This design was run with modified .lib files in place of the original ASAP7 PDK's. Gate delays, capacitances and power were changed (see the excerpt below), so these are not the results of the original ASAP7. The PDK's .lef, .gds and wire RC files are unchanged.

File: src/rtl/fetch_unit.sv
// fetch_unit: in-order instruction fetch with credit-limited requests,
// an in-order response buffer and stale-response draining on redirect.
module fetch_unit #(
   parameter logic [31:0] RESET_PC = 32'h0000_0000,
   parameter int          DEPTH    = 2
) (
   input  logic        clk,
   input  logic        rst_n,
   output logic        imem_req_valid,
   input  logic        imem_req_ready,
   output logic [31:0] imem_addr,
   input  logic        imem_rsp_valid,
   input  logic [31:0] imem_rsp_data,
   output logic        id_valid,
   input  logic        id_ready,
   output logic [31:0] id_instr,
   output logic [31:0] id_pc,
   input  logic        redirect_valid,
   input  logic [31:0] redirect_target
);

   localparam int CW = $clog2(DEPTH + 1);
   localparam int PW = (DEPTH > 1) ? $clog2(DEPTH) : 1;
   localparam logic [CW:0] DEPTH_C = (CW + 1)'(DEPTH);
   localparam logic [PW-1:0] LAST_PTR = PW'(DEPTH - 1);

   localparam logic [1:0] INIT  = 2'd0;
   localparam logic [1:0] RUN   = 2'd1;
   localparam logic [1:0] DRAIN = 2'd2;

   typedef struct packed {
      logic [31:0] pc;
      logic [31:0] instr;
   } entry_t;

   logic [1:0]    state;
   logic [31:0]   pcQ;
   logic [CW-1:0] outstanding;
   logic [CW-1:0] dropCnt;
   logic [CW-1:0] count;
   logic [PW-1:0] rdPtr;
   logic [PW-1:0] wrPtr;
   entry_t        bufMem [DEPTH];

   logic          reqFire;
   logic          rspTake;
   logic          push;
   logic          pop;
   logic          bufValid;
   logic [CW:0]   credits;
   logic [CW-1:0] outsAfterRsp;
   logic [31:0]   rspPc;
   logic [31:0]   redirectPc;

   function automatic logic [PW-1:0] nextPtr(input logic [PW-1:0] p);
      return (p == LAST_PTR) ? '0 : p + PW'(1);
   endfunction

   // Handshake qualifiers, credit check and oldest in-flight PC
   always_comb begin
      bufValid     = (count != '0);
      credits      = {1'b0, count} + {1'b0, outstanding};
      rspTake      = imem_rsp_valid && (outstanding != '0);
      outsAfterRsp = outstanding - CW'(rspTake);
      rspPc        = pcQ - 32'({outstanding, 2'b00});
      redirectPc   = redirect_target & 32'hFFFF_FFFC;
      imem_req_valid = (state == RUN) && !redirect_valid
                       && (credits < DEPTH_C);
      reqFire      = imem_req_valid && imem_req_ready;
      push         = rspTake && (state == RUN) && !redirect_valid;
      pop          = bufValid && id_ready;
      imem_addr    = pcQ;
      id_valid     = bufValid;
      id_instr     = bufValid ? bufMem[rdPtr].instr : '0;
      id_pc        = bufValid ? bufMem[rdPtr].pc : '0;
   end

   // Control state, fetch PC and count of stale responses to drop
   always_ff @(posedge clk or negedge rst_n) begin
      if (!rst_n) begin
         state   <= INIT;
         pcQ     <= RESET_PC;
         dropCnt <= '0;
      end else if (redirect_valid) begin
         pcQ     <= redirectPc;
         dropCnt <= outsAfterRsp;
         state   <= (outsAfterRsp != '0) ? DRAIN : RUN;
      end else begin
         if (reqFire) begin
            pcQ <= pcQ + 32'd4;
         end
         case (state)
            INIT: state <= RUN;
            RUN:  state <= RUN;
            DRAIN: begin
               if (dropCnt == '0) begin
                  state <= RUN;
               end else if (rspTake) begin
                  dropCnt <= dropCnt - CW'(1);
                  if (dropCnt == CW'(1)) begin
                     state <= RUN;
                  end
               end
            end
            default: state <= INIT;
         endcase
      end
   end

   // Requests in flight; a redirect never coincides with an accept
   always_ff @(posedge clk or negedge rst_n) begin
      if (!rst_n) begin
         outstanding <= '0;
      end else begin
         outstanding <= outstanding + CW'(reqFire) - CW'(rspTake);
      end
   end

   // Buffer pointers and occupancy; redirect flushes the buffer
   always_ff @(posedge clk or negedge rst_n) begin
      if (!rst_n) begin
         rdPtr <= '0;
         wrPtr <= '0;
         count <= '0;
      end else if (redirect_valid) begin
         rdPtr <= '0;
         wrPtr <= '0;
         count <= '0;
      end else begin
         if (push) begin
            wrPtr <= nextPtr(wrPtr);
         end
         if (pop) begin
            rdPtr <= nextPtr(rdPtr);
         end
         count <= count + CW'(push) - CW'(pop);
      end
   end

   // Buffer storage: instruction word tagged with its fetch PC
   always_ff @(posedge clk or negedge rst_n) begin
      if (!rst_n) begin
         for (int i = 0; i < DEPTH; i++) begin
            bufMem[i] <= '0;
         end
      end else if (push) begin
         bufMem[wrPtr] <= '{pc: rspPc, instr: imem_rsp_data};
      end
   end

endmodule

File: config.mk
export PLATFORM = asap7
export DESIGN_NAME = fetch_unit
export DESIGN_NICKNAME = d
export VERILOG_FILES = /design/src/rtl/fetch_unit.sv
export SDC_FILE = /design/constraint.sdc
export NUM_CORES = 1
export LEC_CHECK = 0
export BC_NLDM_LIB_FILES = /design/modified/asap7sc7p5t_AO_RVT_FF_nldm_211120.lib /design/modified/asap7sc7p5t_INVBUF_RVT_FF_nldm_220122.lib /design/modified/asap7sc7p5t_OA_RVT_FF_nldm_211120.lib /design/modified/asap7sc7p5t_SIMPLE_RVT_FF_nldm_211120.lib /design/modified/asap7sc7p5t_SEQ_RVT_FF_nldm_220123.lib
export BUFFER_PORTS_ARGS = -buffer_cell BUFx2_ASAP7_75t_R
export CAP_MARGIN = 20
export CORE_MARGIN = 0.75
export CORE_UTILIZATION = 42
export CORNER = BC
export CTS_CLUSTER_DIAMETER = 8
export DETAILED_ROUTE_END_ITERATION = 7
export PLACE_DENSITY = 0.75
export SETUP_SLACK_MARGIN = 15.0
export SLEW_MARGIN = 5
export SYNTH_ARGS = -nofsm -noshare
export SYNTH_HDL_FRONTEND = slang
export SYNTH_SLANG_ARGS = --single-unit
File: constraint.sdc
# times in ps, capacitances in fF
create_clock -name clk -period 140 [get_ports clk]
set_input_delay 21 -clock clk [delete_from_list [all_inputs] [get_ports clk]]
set_output_delay 21 -clock clk [all_outputs]
set_load 1 [all_outputs]
File: asap7_excerpts/config.mk
# Excerpt of asap7/config.mk
# A value set with ?= is a default, which the design's own settings replace.
export DONT_USE_CELLS          = *x1p*_ASAP7* *xp*_ASAP7*
export DONT_USE_CELLS          += SDF* ICG*
export MIN_ROUTING_LAYER       ?= M2
export MIN_CLK_ROUTING_LAYER   ?= M4
export MAX_ROUTING_LAYER       ?= M7
File: asap7_excerpts/tech.lef
# Excerpt of asap7/lef/asap7_tech_1x_201209.lef
LAYER M1
  TYPE ROUTING ;
  DIRECTION VERTICAL ;
  PITCH 0.036 ;
  WIDTH 0.018 ;
END M1
LAYER M2
  TYPE ROUTING ;
  DIRECTION HORIZONTAL ;
  WIDTH 0.018 ;
  PITCH 0.045 0.036 ;
END M2
LAYER M3
  TYPE ROUTING ;
  DIRECTION VERTICAL ;
  PITCH 0.036 ;
  WIDTH 0.018 ;
END M3
LAYER M4
  TYPE ROUTING ;
  DIRECTION HORIZONTAL ;
  PITCH 0.048 ;
  WIDTH 0.024 ;
END M4
LAYER M5
  TYPE ROUTING ;
  DIRECTION VERTICAL ;
  PITCH 0.048 ;
  WIDTH 0.024 ;
END M5
LAYER M6
  TYPE ROUTING ;
  DIRECTION HORIZONTAL ;
  PITCH 0.064 ;
  WIDTH 0.032 ;
END M6
LAYER M7
  TYPE ROUTING ;
  DIRECTION VERTICAL ;
  PITCH 0.064 ;
  WIDTH 0.032 ;
  TYPE ROUTING ;
  DIRECTION VERTICAL ;
END M7
# Excerpt of asap7/lef/asap7sc7p5t_28_R_1x_220121a.lef
SITE asap7sc7p5t
  CLASS CORE ;
  SIZE 0.054 BY 0.270 ;
END asap7sc7p5t
File: asap7_excerpts/setRC.tcl
# Excerpt of asap7/setRC.tcl
# kohm/um and fF/um, for estimates until the routed wires are extracted.
set_layer_rc -layer M2 -resistance 4.62311E-02 -capacitance 1.84542E-01
set_layer_rc -layer M3 -resistance 3.63251E-02 -capacitance 1.53955E-01
set_layer_rc -layer M4 -resistance 2.03083E-02 -capacitance 1.89434E-01
set_layer_rc -layer M5 -resistance 1.93005E-02 -capacitance 1.71593E-01
set_layer_rc -layer M6 -resistance 1.18619E-02 -capacitance 1.76146E-01
set_layer_rc -layer M7 -resistance 1.25311E-02 -capacitance 1.47030E-01
set_wire_rc -signal -resistance 3.23151E-02 -capacitance 1.73323E-01
set_wire_rc -clock -resistance 5.13971E-02 -capacitance 1.44549E-01
File: asap7_excerpts/modified/cells.lib
/* modified .lib: these are not the original PDK's values */
/* An excerpt, not the whole library; the values are the modified ones that the flow read. Cells:
   for some kinds of gate, the type with the most instances after synthesis of run 1. It also covers
   part of the worst setup path after layout of run 1. Some of that path's arcs have their delay
   table, with only the index points near the path's slews and loads. Where several tables fit an
   arc's edges, the slowest sets its delay; tables that set no delay on this path are left out. The
   other tables are samples, cut to their first index points. All files have the units and
   conditions of the first. Other cells, attributes and tables are omitted. */
/* /design/modified/asap7sc7p5t_AO_RVT_FF_nldm_211120.lib (modified) */
library (asap7sc7p5t_AO_RVT_FF_nldm_211120) {
  delay_model : table_lookup;
  capacitive_load_unit (1,ff);
  leakage_power_unit : "1pW";
  time_unit : "1ps";
  voltage_unit : "1V";
  nom_voltage : 0.77;
  lu_table_template (delay_template_7x7_x1) {
    variable_1 : input_net_transition;
    variable_2 : total_output_net_capacitance;
  }
  power_lut_template (power_template_7x7_x1) {
    variable_1 : input_transition_time;
    variable_2 : total_output_net_capacitance;
  }
  cell (AO21x1_ASAP7_75t_R) {
    area : 0.08748;
    leakage_power () {
      value : 46.7486;
    }
    pin (Y) {
      direction : output;
      function : "(A1 * A2) + (B)";
      timing () {
        related_pin : "A1";
        timing_sense : positive_unate;
        timing_type : combinational;
        cell_rise (delay_template_7x7_x1) {
          index_1 ("5, 10, 20");
          index_2 ("0.72, 1.44");
          values ( \
            "7.50636, 8.89112", \
            "8.04084, 9.42786", \
            "8.92576, 10.3382" \
          );
        }
      }
      internal_power () {
        related_pin : "B";
        when : "(!A1 * !A2)";
        rise_power (power_template_7x7_x1) {
          index_1 ("5, 10");
          index_2 ("0.72, 1.44, 2.88");
          values ( \
            "0.0871941, 0.0912961, 0.0948535", \
            "0.0830074, 0.0863828, 0.0900648" \
          );
        }
      }
    }
    pin (A1) {
      direction : input;
      capacitance : 0.886611;
    }
    pin (A2) {
      direction : input;
      capacitance : 0.906867;
    }
    pin (B) {
      direction : input;
      capacitance : 0.907282;
    }
  }
}
/* /design/modified/asap7sc7p5t_INVBUF_RVT_FF_nldm_220122.lib (modified) */
library (asap7sc7p5t_INVBUF_RVT_FF_nldm_211120) {
  lu_table_template (delay_template_7x7_x1) {
    variable_1 : input_net_transition;
    variable_2 : total_output_net_capacitance;
  }
  cell (BUFx2_ASAP7_75t_R) {
    area : 0.0729;
    leakage_power () {
      value : 85.239;
    }
    pin (Y) {
      direction : output;
      function : "A";
    }
    pin (A) {
      direction : input;
      capacitance : 0.646287;
    }
  }
  cell (BUFx3_ASAP7_75t_R) {
    area : 0.08748;
    pin (Y) {
      direction : output;
      function : "A";
      timing () {
        related_pin : "A";
        timing_sense : positive_unate;
        timing_type : combinational;
        cell_fall (delay_template_7x7_x1) {
          index_1 ("5, 10");
          index_2 ("1.44, 2.88, 5.76");
          values ( \
            "9.13148, 10.3393, 12.3766", \
            "10.3419, 11.5506, 13.5828" \
          );
        }
      }
    }
    pin (A) {
      direction : input;
      capacitance : 0.776735;
    }
  }
  cell (BUFx4_ASAP7_75t_R) {
    area : 0.10206;
    pin (Y) {
      direction : output;
      function : "A";
      timing () {
        related_pin : "A";
        timing_sense : positive_unate;
        timing_type : combinational;
        cell_fall (delay_template_7x7_x1) {
          index_1 ("5, 10, 20, 40");
          index_2 ("5.76, 11.52, 23.04");
          values ( \
            "16.1343, 19.3283, 24.8807", \
            "17.2988, 20.5043, 26.0655", \
            "19.8889, 23.093, 28.6327", \
            "24.5891, 27.821, 33.3358" \
          );
        }
      }
    }
    pin (A) {
      direction : input;
      capacitance : 0.651802;
    }
  }
  cell (INVx1_ASAP7_75t_R) {
    area : 0.04374;
    leakage_power () {
      value : 25.4406;
    }
    pin (Y) {
      direction : output;
      function : "!A";
      timing () {
        related_pin : "A";
        timing_sense : negative_unate;
        timing_type : combinational;
        cell_rise (delay_template_7x7_x1) {
          index_1 ("5, 10");
          index_2 ("0.72, 1.44, 2.88");
          values ( \
            "2.77995, 3.83699, 5.90684", \
            "3.57106, 4.7371, 6.79763" \
          );
        }
      }
    }
    pin (A) {
      direction : input;
      capacitance : 1.02557;
    }
  }
}
/* /design/modified/asap7sc7p5t_OA_RVT_FF_nldm_211120.lib (modified) */
library (asap7sc7p5t_OA_RVT_FF_nldm_211120) {
  lu_table_template (delay_template_7x7_x1) {
    variable_1 : input_net_transition;
    variable_2 : total_output_net_capacitance;
  }
  power_lut_template (power_template_7x7_x1) {
    variable_1 : input_transition_time;
    variable_2 : total_output_net_capacitance;
  }
  cell (OA211x2_ASAP7_75t_R) {
    area : 0.11664;
    leakage_power () {
      value : 105.475;
    }
    pin (Y) {
      direction : output;
      function : "(A1 * B * C) + (A2 * B * C)";
      timing () {
        related_pin : "B";
        timing_sense : positive_unate;
        timing_type : combinational;
        when : "(A1 * A2 * C)";
        cell_fall (delay_template_7x7_x1) {
          index_1 ("10, 20");
          index_2 ("1.44, 2.88");
          values ( \
            "17.1073, 18.919", \
            "19.0778, 20.892" \
          );
        }
      }
      internal_power () {
        related_pin : "C";
        when : "(!A1 * A2 * B)";
        rise_power (power_template_7x7_x1) {
          index_1 ("5, 10");
          index_2 ("1.44, 2.88");
          values ( \
            "0.234615, 0.240748", \
            "0.232439, 0.238365" \
          );
        }
      }
    }
    pin (A1) {
      direction : input;
      capacitance : 0.730574;
    }
    pin (A2) {
      direction : input;
      capacitance : 0.770066;
    }
    pin (B) {
      direction : input;
      capacitance : 0.589973;
    }
    pin (C) {
      direction : input;
      capacitance : 0.603802;
    }
  }
}
/* /design/modified/asap7sc7p5t_SIMPLE_RVT_FF_nldm_211120.lib (modified) */
library (asap7sc7p5t_SIMPLE_RVT_FF_nldm_250407) {
  lu_table_template (delay_template_7x7) {
    variable_1 : input_net_transition;
    variable_2 : total_output_net_capacitance;
  }
  cell (AND2x2_ASAP7_75t_R) {
    area : 0.08748;
    cell_leakage_power : 77.6811;
    leakage_power () {
      value : 77.6811;
    }
    pin (Y) {
      direction : output;
      function : "(A * B)";
      timing () {
        related_pin : "A";
        timing_sense : positive_unate;
        timing_type : combinational;
        cell_rise (delay_template_7x7) {
          index_1 ("5, 10");
          index_2 ("1.44, 2.88");
          values ( \
            "7.1833, 8.4133", \
            "7.66277, 8.89159" \
          );
        }
      }
    }
    pin (A) {
      direction : input;
      capacitance : 0.763461;
    }
    pin (B) {
      direction : input;
      capacitance : 0.778965;
    }
  }
  cell (FAx1_ASAP7_75t_R) {
    area : 0.20412;
    cell_leakage_power : 143.976;
    leakage_power () {
      value : 143.976;
    }
    pin (CON) {
      direction : output;
      function : "(!A * !B) + (!A * !CI) + (!B * !CI)";
      timing () {
        related_pin : "A";
        timing_sense : negative_unate;
        timing_type : combinational;
        cell_rise (delay_template_7x7) {
          index_1 ("5, 10");
          index_2 ("0.72, 1.44, 2.88");
          values ( \
            "12.3606, 15.6869, 22.2664", \
            "13.5524, 16.8898, 23.4889" \
          );
        }
      }
    }
    pin (SN) {
      direction : output;
      function : "(A * B * !CI) + (A * !B * CI) + (!A * B * CI) + (!A * !B * !CI)";
    }
    pin (A) {
      direction : input;
      capacitance : 2.92189;
    }
    pin (B) {
      direction : input;
      capacitance : 3.20603;
    }
    pin (CI) {
      direction : input;
      capacitance : 2.36134;
    }
  }
  cell (NAND2x1_ASAP7_75t_R) {
    area : 0.08748;
    cell_leakage_power : 35.0509;
    leakage_power () {
      value : 35.0509;
    }
    pin (Y) {
      direction : output;
      function : "(!A) + (!B)";
    }
    pin (A) {
      direction : input;
      capacitance : 1.49978;
    }
    pin (B) {
      direction : input;
      capacitance : 1.50196;
    }
  }
  cell (NAND2x2_ASAP7_75t_R) {
    area : 0.1458;
    pin (Y) {
      direction : output;
      function : "(!A) + (!B)";
      timing () {
        related_pin : "B";
        timing_sense : negative_unate;
        timing_type : combinational;
        cell_fall (delay_template_7x7) {
          index_1 ("5, 10");
          index_2 ("2.88, 5.76, 11.52, 23.04");
          values ( \
            "5.59484, 8.06793, 12.9433, 22.6368", \
            "6.79583, 9.31567, 14.2029, 23.9116" \
          );
        }
      }
    }
    pin (A) {
      direction : input;
      capacitance : 2.91774;
    }
    pin (B) {
      direction : input;
      capacitance : 3.08825;
    }
  }
  cell (NOR2x1_ASAP7_75t_R) {
    area : 0.08748;
    cell_leakage_power : 40.3682;
    leakage_power () {
      value : 40.3682;
    }
    pin (Y) {
      direction : output;
      function : "(!A * !B)";
      timing () {
        related_pin : "A";
        timing_sense : negative_unate;
        timing_type : combinational;
        cell_rise (delay_template_7x7) {
          index_1 ("5, 10");
          index_2 ("0.72, 1.44");
          values ( \
            "6.45256, 8.24906", \
            "7.61158, 9.46542" \
          );
        }
      }
    }
    pin (A) {
      direction : input;
      capacitance : 1.41627;
    }
    pin (B) {
      direction : input;
      capacitance : 1.43545;
    }
  }
  cell (OR3x1_ASAP7_75t_R) {
    area : 0.08748;
    cell_leakage_power : 54.605;
    leakage_power () {
      value : 54.605;
    }
    pin (Y) {
      direction : output;
      function : "(A) + (B) + (C)";
      timing () {
        related_pin : "A";
        timing_sense : positive_unate;
        timing_type : combinational;
        cell_rise (delay_template_7x7) {
          index_1 ("5, 10");
          index_2 ("0.72, 1.44, 2.88");
          values ( \
            "5.49204, 6.63636, 8.78119", \
            "6.26571, 7.41147, 9.56043" \
          );
        }
      }
    }
    pin (A) {
      direction : input;
      capacitance : 0.692917;
    }
    pin (B) {
      direction : input;
      capacitance : 0.649978;
    }
    pin (C) {
      direction : input;
      capacitance : 0.685044;
    }
  }
  cell (TIEHIx1_ASAP7_75t_R) {
    area : 0.04374;
    cell_leakage_power : 0.56215;
    leakage_power () {
      value : 0.56215;
    }
    pin (H) {
      direction : output;
      function : "1";
    }
  }
  cell (XNOR2x2_ASAP7_75t_R) {
    area : 0.16038;
    cell_leakage_power : 72.5516;
    leakage_power () {
      value : 72.5516;
    }
    pin (Y) {
      direction : output;
      function : "(A * B) + (!A * !B)";
      timing () {
        related_pin : "A";
        timing_sense : non_unate;
        timing_type : combinational;
        cell_rise (delay_template_7x7) {
          index_1 ("5, 10, 20");
          index_2 ("1.44, 2.88, 5.76");
          values ( \
            "11.1971, 12.4215, 14.6197", \
            "11.821, 13.0483, 15.2443", \
            "12.913, 14.1387, 16.3404" \
          );
        }
      }
    }
    pin (A) {
      direction : input;
      capacitance : 1.33116;
    }
    pin (B) {
      direction : input;
      capacitance : 1.24764;
    }
  }
}
/* /design/modified/asap7sc7p5t_SEQ_RVT_FF_nldm_220123.lib (modified) */
library (asap7sc7p5t_SEQ_RVT_FF_nldm_220123) {
  lu_table_template (delay_template_7x7) {
    variable_1 : input_net_transition;
    variable_2 : total_output_net_capacitance;
  }
  power_lut_template (passive_power_template_7x1) {
    variable_1 : input_transition_time;
  }
  cell (DFFASRHQNx1_ASAP7_75t_R) {
    area : 0.37908;
    leakage_power () {
      value : 183.044;
    }
    pin (QN) {
      direction : output;
      function : "IQN";
      timing () {
        related_pin : "CLK";
        timing_sense : non_unate;
        timing_type : rising_edge;
        cell_rise (delay_template_7x7) {
          index_1 ("5, 10, 20");
          index_2 ("1.44, 2.88");
          values ( \
            "19.8331, 22.6896", \
            "20.5805, 23.4384", \
            "21.9075, 24.7651" \
          );
        }
      }
    }
    pin (CLK) {
      direction : input;
      capacitance : 0.518247;
      internal_power () {
        when : "(!D * !RESETN * !SETN * !QN)";
        rise_power (passive_power_template_7x1) {
          index_1 ("5, 10, 20");
          values ( \
            "0.324465, 0.31977, 0.315223" \
          );
        }
      }
    }
    pin (D) {
      direction : input;
      capacitance : 0.642132;
    }
    pin (RESETN) {
      direction : input;
      capacitance : 0.826996;
    }
    pin (SETN) {
      direction : input;
      capacitance : 1.19939;
    }
    ff (IQN,IQNN) {
      clear : "!SETN";
      clocked_on : "CLK";
      next_state : "!D";
      preset : "!RESETN";
    }
  }
}
# results with the modified .lib
After elaboration in Yosys (flattened, before gate mapping)
Cells that the tools add are included.
- register bits: 170
- bits of input ports: 70
- output and inout port bits: 98
- word-level logic and storage cells: 83
- add/subtract/negate cells: 11
- $lt $le $gt $ge: 4
- eq/ne operators: 6
- muxes and demuxes: 27
- bitwise gates (word level): 2
- reductions and logical operators: 22
- operators by type and width (kind ; count):
    2-to-1 mux 64 bit ; 4
    bitwise mux 128 bit ; 1
    2-to-1 mux 32 bit ; 4
    demux 64 bit (select 1 bit) ; 1
    adder 32 x 3 -> 32 bit (second input constant) ; 1
    subtractor 32 x 4 -> 32 bit ; 1
    2-to-1 mux 2 bit ; 10
    nonzero test 2 bit ; 8
    logical AND 1 bit ; 8
    != test 4 bit (second input constant) ; 2
    2-to-1 mux 1 bit ; 6
    subtractor 2 x 1 -> 2 bit ; 3
    adder 2 x 1 -> 2 bit ; 2
    equality test 2 x 1 -> 1 bit (second input constant) ; 2
    greater-or-equal comparator 2 bit (second input constant) ; 2
    zero test 2 bit ; 2
    NOT 1 -> 2 bit ; 2
    case mux 2 bit (2 select lines) ; 1
    adder 2 x 2 -> 3 bit ; 1
    less-than comparator 3 x 2 -> 1 bit (second input constant) ; 1
    AND reduction 3 bit ; 1
    adder 1 bit (second input constant) ; 2
    equality test 2 bit (second input constant) ; 1
    less-than comparator 2 x 1 -> 1 bit (second input constant) ; 1
    5 further kinds ; 5

Logic depth before layout (Yosys ltp)
Gate-level depths: netlist of run 1.
- word-level depth: 7
- mapped depth: 9
- mapped depth without buffers: 7

Worst setup path after synthesis of run 1
No wires, ideal clock.
- path kind: flip-flop to flip-flop
- start point: register pcQ[2] (netlist: imem_addr[2])
- end point: register bufMem[57] (netlist bit)
- library setup time: 7.1 ps
- arrival: 137.0 ps
- data required time: 132.9 ps
- path slack: -4.1 ps
- cell stages (with the launch flop): 8
- path buffers: 0
- clock period less this slack: 144.1 ps
- cells stage by stage: DFFASRHQNx1 -> INVx1 -> OR2x2 -> FAx1 -> AND4x1 -> AND5x1 -> XNOR2x2 -> AO21x1
- cells in the longest elaborated chain, start to end: 2
- ends and longest elaborated chain (element ; RTL line ; text):
    from (decl) ; 37 ; logic [31:0] pcQ;
    from (signal assigned) ; 85 ; pcQ <= redirectPc;
    from (signal assigned) ; 90 ; pcQ <= pcQ + 32'd4;
    subtractor 32 x 4 -> 32 bit ; 65 ; rspPc = pcQ - 32'({outstanding, 2'b00});
    bitwise mux 128 bit ; 147 ; bufMem[wrPtr] <= '{pc: rspPc, instr: imem_rsp_data};
    to (signal, indexed assignment) ; 147 ;
    to (decl) ; 43 ; entry_t bufMem [DEPTH];
No other way between the ends.
A chain may end at the register's enable or synchronous reset.

Worst setup path in the final report of run 1
- start point: register count[0]
- end point: output id_pc[11]
- cells in the longest elaborated chain, start to end: 2
- ends and longest elaborated chain (element ; RTL line ; text):
    from (decl) ; 40 ; logic [CW-1:0] count;
    from (signal assigned) ; 136 ; count <= count + CW'(push) - CW'(pop);
    nonzero test 2 bit ; 61 ; bufValid = (count != '0);
    2-to-1 mux 32 bit ; 75 ; id_pc = bufValid ? bufMem[rdPtr].pc : '0;
    to (decl) ; 17 ; output logic [31:0] id_pc,
No other way between the ends.

Cells and area after synthesis of run 1, for the excerpt's cell types
- cells by type (cell type ; count ; area of all instances (um^2)):
    DFFASRHQNx1 ; 164 ; 62.169
    AO21x1 ; 132 ; 11.547
    INVx1 ; 113 ; 4.943
    NAND2x1 ; 86 ; 7.523
    AND2x2 ; 82 ; 7.173
    NOR2x1 ; 72 ; 6.299
    OA211x2 ; 71 ; 8.281
    BUFx2 ; 64 ; 4.666
    OR3x1 ; 23 ; 2.012
    XNOR2x2 ; 18 ; 2.887
    BUFx3 ; 15 ; 1.312
    FAx1 ; 1 ; 0.204
    TIEHIx1 ; 1 ; 0.044
    other types (23) ; 182 ; 24.319
    all cells ; 1024 ; 143.380

Worst setup path after layout of run 1, arc by arc
Loads are pin plus wire capacitance. Wire resistance can move a delay away from a plain table lookup.
- path kind: flip-flop to output port
- launch clock arrival: 48.5 ps
- arc by arc (cell type ; arc ; edges ; input wire delay (ps) ; input transition (ps) ; load capacitance (fF) ; cell delay (ps) ; output arrival (ps)):
    DFFASRHQNx1 ; CLK to QN ; rise to rise ; 0.0 ; 10.7 ; 2.08 ; 21.8 ; 70.3
    BUFx3 ; A to Y ; rise to rise ; 0.3 ; 11.3 ; 4.40 ; 12.2 ; 82.8
    NAND2x2 ; B to Y ; rise to fall ; 0.6 ; 9.6 ; 7.32 ; 9.7 ; 93.2
    BUFx4 ; A to Y ; fall to fall ; 2.1 ; 19.0 ; 9.57 ; 21.3 ; 116.5
    OA211x2 ; B to Y ; fall to fall ; 0.7 ; 14.5 ; 2.20 ; 18.8 ; 136.1
    BUFx3 ; A to Y ; fall to fall ; 0.6 ; 8.7 ; 1.17 ; 9.8 ; 146.4
- arrival: 146.5 ps
- data required time: 119.0 ps
- path slack: -27.5 ps

# results with the modified .lib
==> results_dict.tcl, run 1 <==
set metrics [dict create \
    period_share 1.196 \
    placedCellCount 1476 \
    post_detailed_route_count_of_antenna_violating_nets 0 \
    achievable-frequency_mhz 5971 \
    core.rowCount 68 \
    hold_wc_path_type "primary input to flop" \
    gp_congestion 0.5633 \
    initial_drt_pass_iterations 4 \
    netlist_top_cells_count "DFFASRHQNx1 (164), AO21x1 (132), INVx1 (113)" \
    post_synth_num_cell_types 36 \
    clock-root-buffer "BUFx4" \
    crit_reg_reg_startpoint "count[1]" \
    grt_pass1_wl_mm 5.621 \
    syn_avg_cell_area_um2 0.1400 \
    simple_gate_area_share_of_the_yosys_netlist 0.2238 \
    critical_path.max_fanout 12 \
    seq_area_um2 62.17 \
    post_dp_cell_area_um2 167.2 \
    synth.yosys.seq_area_share 0.4336 \
    syn2layout_area_growth_pct 45.59 \
    dp_hpwl_mm 2.338 \
    layout.filler_cells 1422 \
    synth_top_area_cell "DFFASRHQNx1" \
    avgRoutedWirePerCell_um 2.165 \
    synth_adder_area_share 0.001424 \
    clock_path_buffers 2 \
    fp.dieArea_um2 399.0 \
    crit_type "flop to output port" \
    combinationalPowerShare 0.480 \
    cell_internal_pwr_uw 5428 \
    r2r_setup_slack_ps -0.5 \
    relSlewSlack 0.7666 \
    outcome "complete, but fails checks" \
    initial_core_util 0.4229 \
    finalWorstPathRequiredPeriod_ps 167.5 \
    post_route_cell_area_um2 208.7 \
    violated_checks "negative setup slack" \
    grt.total_usage 0.1079 \
    synth-compound-area-share 0.2305 \
    ys_top_cells_by_area "DFFASRHQNx1 (43%), AO21x1 (8.1%), OA211x2 (5.8%)" \
    max_slew.worst_pin.slew_ps 74.69 \
    reg2reg_depth 8 \
    grt_start_max_net_pins 38 \
    vdd_ir_drop_max_uv 13390 \
    setup.worst_path.end "id_pc[11]" \
    setup_tns_ps -1549 \
    drc_errors 0 \
    power_switching_share 0.4165 \
    cts_tree "done" \
    cap_viol_max_count 0 \
    arrival_time_of_the_worst_setup_path_ps 146 \
    clkPwrFrac 0.164 \
    io_pins 168 \
    synthFlopType "DFFASRHQNx1" \
    multiInputGateArea_um2 74.49 \
    power.density_cell_area_nw_per_um2 44560 \
    cts.htree.levels 4 \
    switchingPower_uw 3874 \
    cts.reportedPaths.clkPinSlew_ps 11 \
    worst_setup_path_start "count[0]" \
    r2r_end "imem_addr[25]" \
    port_buffers 161 \
    viasPerCell 7.019 \
    synthXorXnorAreaFrac 0.02349 \
    slew_viol_final 0 \
    crit_path_end_kind "output port" \
    worst_setup_path_start_kind "flop" \
    pwr-share-seq 0.355 \
    layout.nets 1698 \
    grt_setup_unrepaired "true" \
    post-synth-top-area-fraction 0.4336 \
    clock_sink_count 164 \
    cts_buffer_count 17 \
    syn_inst 1024 \
    initial_detailed_routing_violation_count 177 \
    skew_pair_late_insertion_delay_ps 52 \
    die_h_um 19.98 \
    post-synth-top-count-cell "DFFASRHQNx1" \
    ys_seq_elements 164 \
    yosys_warnings 1 \
    finalPower_uw 9302 \
    timing.final.hold_violations 0 \
    critPathRequiredTime_ps 119 \
    core_region_area_um2 339.1 \
    first_global_vias 11220 \
    via_count 12470 \
    leakage_uw 0.1158 \
    finalSetupViolCount 66 \
    detail_route.wirelength_mm 3.845 \
    final_clock_skew_ps 6.397 \
    dominant_combinational_cell_family_by_area_after_synthesis "compound AO/OA/AOI/OAI gates" \
    synth_area_um2 143.4 \
    horiz_die_dim_um 19.98 \
    asyncSetResetFlopFracSynth 1.000 \
    grt.overflow.total 0 \
    antenna_diode_instance_count 0 \
    dp_slack_ps 4.981 \
    final_layout_size_suffix_gt1_frac 0.5098 \
    finalNonFillerCells 1776 \
    timing.final.ws_setup_ps -27.48 \
]
[final cells by class]
cell class / instances / area share
clock inverter: 10 / 0.003562
multi-input combinational: 661 / 0.3568
tap: 136 / 0.01900
inverter: 113 / 0.02459
timing repair buffer: 502 / 0.2404
clock buffer: 22 / 0.02256
sequential: 164 / 0.2978
tie: 168 / 0.03520
[power groups by stage]
stage          sequential (µW)  clock (µW)  combinational (µW)
3_3_place_gp              3250           0                3390
5_1_grt                   3340        1590                4630
2_1_floorplan             3160           0                2880
6_report                  3300        1530                4470
4_1_cts                   3200        1540                3930
3_5_place_dp              3260           0                3430
[cell usage in the layout, fill, tap and decap left out, types with 4 or more instances in the layout]
master	count
NAND2x2	5
TIELOx1	4
BUFx2	262
OA21x2	18
BUFx10	18
AND2x4	40
DFFASRHQNx1	164
OR4x1	22
BUFx6f	66
BUFx4f	7
TIEHIx1	164
INVx2	13
AO221x1	7
AND2x2	42
XNOR2x2	18
OR2x2	10
NOR2x1	36
AO31x2	29
BUFx12f	33
NOR2x2	37
BUFx3	130
OR3x1	22
AND3x1	13
AO21x1	130
INVx4	5
AO32x1	13
OR5x1	12
AND4x2	4
INVx1	102
OA211x2	71
NAND2x1	81
AND4x1	17
AND5x1	6
[flip-flops by register name (all words and copies together), names as in the netlist]
signal	cells
wrPtr	1
state	2
imem_addr	30
dropCnt	2
bufMem	124
count	2
rdPtr	1
outstanding	2
[metal layers]
metal	track usage	wire [µm]
M7	0	0
M6	0	0
M5	0.02051	67
M4	0.02383	444
M3	0.2356	2072
M2	0.2424	1261
[timing repair]
action | 4_1_cts | 5_1_grt
pin swaps | 39 | 83
gates cloned | 19 | 10
setup buffers | 45 | 48
setup endpoints to repair | 221 | 232
hold buffers | 138 | 8
endpoints found under the hold margin | 110 | 10
gates resized for setup | 157 | 153
[how the worst min path moves through the flow]
stage | slack (ps) | startpoint | cells after the start | to
6_report | 1 | redirect_target[21] | 4 | imem_addr[21]
5_1_grt | 0.2 | imem_rsp_data[7] | 4 | bufMem[71]
4_1_cts | 0.2 | imem_rsp_data[20] | 4 | bufMem[84]
3_5_place_dp | 21 | bufMem[99] | 1 | bufMem[99]
3_3_place_gp | 21 | bufMem[99] | 1 | bufMem[99]
2_1_floorplan | 13 | rst_n | 0 | bufMem[0]
[critical path, stage by stage (launching register included)]
cell and delay (ps):
DFFASRHQNx1 22, BUFx3 12, NAND2x2 10, BUFx4 21, OA211x2 19, BUFx3 10
[logic make-up after synthesis]
| group | Yosys count |
|---|---|
| AO/OA/AOI/OAI | 284 |
| other | 2 |
| XOR/XNOR | 21 |
| buffers and inverters | 201 |
| AND/OR/NAND/NOR | 351 |
| flip-flops | 164 |
| adder cells (fa/ha/maj) | 1 |
[metrics by stage]
| step | utilization | hold slack (ps) |
|---|---|---|
| 2_1_floorplan | - | 12.72 |
| 3_3_place_gp | 0.4932 | 20.92 |
| 3_5_place_dp | 0.4932 | 20.99 |
| 4_1_cts | 0.5751 | 0.1945 |
| 5_1_grt | 0.6156 | 0.1796 |
| 6_report | 0.6156 | 1.051 |
(Power assumes the default switching activity.)
==> run 2: changes to the inputs <==
--- a/config.mk
+++ b/config.mk
@@ -12,8 +12,9 @@
 export CORE_UTILIZATION = 42
 export CORNER = BC
 export CTS_CLUSTER_DIAMETER = 8
+export CTS_CLUSTER_SIZE = 16
 export DETAILED_ROUTE_END_ITERATION = 7
-export PLACE_DENSITY = 0.75
+export PLACE_DENSITY = 0.72
 export SETUP_SLACK_MARGIN = 15.0
 export SLEW_MARGIN = 5
 export SYNTH_ARGS = -nofsm -noshare
==> constraint.sdc (replaced) <==
# times in ps, capacitances in fF
create_clock -name clk -period 165 [get_ports clk]
set_input_delay 24.75 -clock clk [delete_from_list [all_inputs] [get_ports clk]]
set_output_delay 24.75 -clock clk [all_outputs]
set_load 1 [all_outputs]
# results with the modified .lib
==> run 2 against run 1 <==
The run still ends with negative setup slack unresolved. Register-to-register slack better by 9 ps. Worst setup slack better by 24 ps. Cell area down 9.5%. Critical path depth down 1. Sequential share of layout area up 3.1 points. Final cell count down 6.8%. Die area unchanged. Clock-buffer cell count down 2. Clock skew down 0.85 ps. Non-clock buffer count down 116. Hold slack better by 0.92 ps. Critical endpoint is now id_instr[1]. Largest cell class unchanged. Largest power group unchanged.
==> results_dict.tcl, run 2 (synthesis results as in run 1) <==
set metrics [dict create \
    outcome "complete, but fails checks" \
    violated_checks "negative setup slack" \
    die_h_um 19.98 \
    initial_core_util 0.4229 \
    viasPerCell 7.050 \
    route.m3.wl_mm 1.701 \
    cap_viol_max_count 0 \
    layout.filler_cells 1641 \
    critPathRequiredTime_ps 140 \
    cp_top_family "flip-flops" \
    post_detailed_route_count_of_antenna_violating_nets 0 \
    drc_errors 0 \
    final_cell_mix "BUFx2 (255), DFFASRHQNx1 (164), TIEHIx1 (164), AO21x1 (132), INVx1 (115)" \
    grt_setup_unrepaired "true" \
    arrival_time_of_the_worst_setup_path_ps 144 \
    reg2reg_depth 8 \
    max_slew.worst_pin.slew_ps 95.07 \
    path_cells "NAND2x2 > BUFx12f > OA211x2 > BUFx3" \
    cts_tree "done" \
    critical_path.max_fanout 37 \
    port_buffers 161 \
    min_to "imem_addr[4]" \
    crit_path_top_delay_cell "DFFASRHQNx1" \
    first_global_vias 10600 \
    initial_drt_pass_iterations 4 \
    period_share 1.023 \
    r2r_end "imem_addr[27]" \
    dp_slack_ps 12.00 \
    final_layout_size_suffix_gt1_frac 0.4546 \
    timing.final.hold_violations 0 \
    power.density_cell_area_nw_per_um2 38780 \
    clock_sink_count 164 \
    post_dp_cell_area_um2 164.7 \
    skew_pair_late_insertion_delay_ps 51 \
    relSlewSlack 0.7029 \
    timing.critical_path.slowest_cell_delay_ps 26 \
    core.rowCount 68 \
    final_clock_skew_ps 5.548 \
    grt.total_usage 0.1014 \
    leakage_uw 0.09202 \
    worst_setup_path_start_kind "flop" \
    dp_hpwl_mm 2.281 \
    timing.final.ws_setup_ps -3.717 \
    worst_hold_path.num_cells 4 \
    crit_reg_reg_startpoint "count[1]" \
    fp.dieArea_um2 399.0 \
    crit_type "flop to output port" \
    cp_num_buf_inv 2 \
    initial_detailed_routing_violation_count 321 \
    achievable-frequency_mhz 5927 \
    io_pins 168 \
    largest_register_ff_count 124 \
    finalWorstPathRequiredPeriod_ps 168.7 \
    syn2layout_area_growth_pct 31.79 \
    clock-root-buffer "BUFx4" \
    hold_wc_path_type "primary input to flop" \
    antenna_diode_instance_count 0 \
    r2r_setup_slack_ps 9 \
    cts_buffer_count 17 \
    post_route_cell_area_um2 189.0 \
    cts.htree.levels 4 \
    crit_path_end_kind "output port" \
    finalSetupViolCount 29 \
    cts.reportedPaths.clkPinSlew_ps 12 \
    clock_path_buffers 2 \
    m4WireLength_um 364 \
    core_region_area_um2 339.1 \
    grt_start_max_net_pins 48 \
    grt.overflow.total 0 \
    gp_congestion 0.5569 \
    m2Wirelength_mm 1.256 \
    top_register "bufMem" \
    horiz_die_dim_um 19.98 \
    layout.nets 1578 \
    avgRoutedWirePerCell_um 2.049 \
    most_common_cell_after_layout_fill_and_taps_aside "BUFx2" \
    via_count 11670 \
    hp-start "redirect_target[4]" \
    slew_viol_final 0 \
    vdd_ir_drop_max_uv 11580 \
    grt_pass1_wl_mm 5.340 \
    detail_route.wirelength_mm 3.393 \
]
[run 2: cell count changes in the layout (fill, tap and decap cells not counted), sizes merged]
cell,before,now
AND2,83,82
BUF,524,406
OA21,18,17
OR2,11,9
INV,123,125
[run 2: area by class of cell]
cell class | instances | area (µm²) | share of cell area
flip-flops and latches | 164 | 62.17 | 0.3290
clock buffers | 20 | 4.243 | 0.02245
tie cells | 168 | 7.348 | 0.03889
multi-input cells | 657 | 71.41 | 0.3779
repair buffers | 386 | 34.04 | 0.1802
clock inverters | 12 | 0.8311 | 0.004398
well taps | 136 | 3.966 | 0.02099
inverters | 113 | 4.943 | 0.02616
[run 2: metrics by stage]
stage	total power (µW)	util	hold WS, ps	std cells	TNS (ps)
floorplan	5092	-	16.47	1190	0
global placement	5558	0.4856	20.99	1447	0
detailed placement	5599	0.4856	21.35	1447	0
CTS	7173	0.5457	0.03001	1634	-0.7708
global route	7557	0.5573	0.03402	1656	-264.9
finish	7328	0.5573	1.971	1656	-34.10
[run 2: worst register-to-register path: cells and delay by family, from the launching register on]
kind	cells	stage delay (ps)
flops	1	25
compound gates	4	74
buf+inv	3	36
simple gates	1	15
[run 2: where the power goes]
| part | internal (µW) | leakage, µW | switching (µW) |
|---|---|---|---|
| logic | 1490 | 0.0699 | 1750 |
| registers | 2160 | 0.0177 | 692 |
| clock network | 574 | 0.00443 | 658 |
[run 2: worst max-delay path by stage]
stage,startpoint,endpoint,slack (ps),depth (start not counted)
6_report,count[0],id_instr[1],-4,4
5_1_grt,count[0],id_instr[1],-7,4
4_1_cts,rdPtr,id_pc[7],-0.3,5
3_5_place_dp,outstanding[1],bufMem[55],12,5
3_3_place_gp,outstanding[1],bufMem[36],13,6
2_1_floorplan,imem_addr[2],bufMem[57],21,7
[run 2: timing repair]
item,in CTS,in global routing
cloned,8,3
pin swaps,38,50
hold buffers,131,10
setup buffers,16,9
setup endpoints to repair,119,75
resized for setup,97,42
endpoints found under the hold margin,112,10
[run 2: routing by layer]
layer,global-route usage,share of wire,vias up
M1,-,-,4303
M2,0.2400,0.37,6429
M3,0.2101,0.50,847
M4,0.02345,0.11,95
M5,0.01950,0.021,0
M6,0,0,0
M7,0,0,-
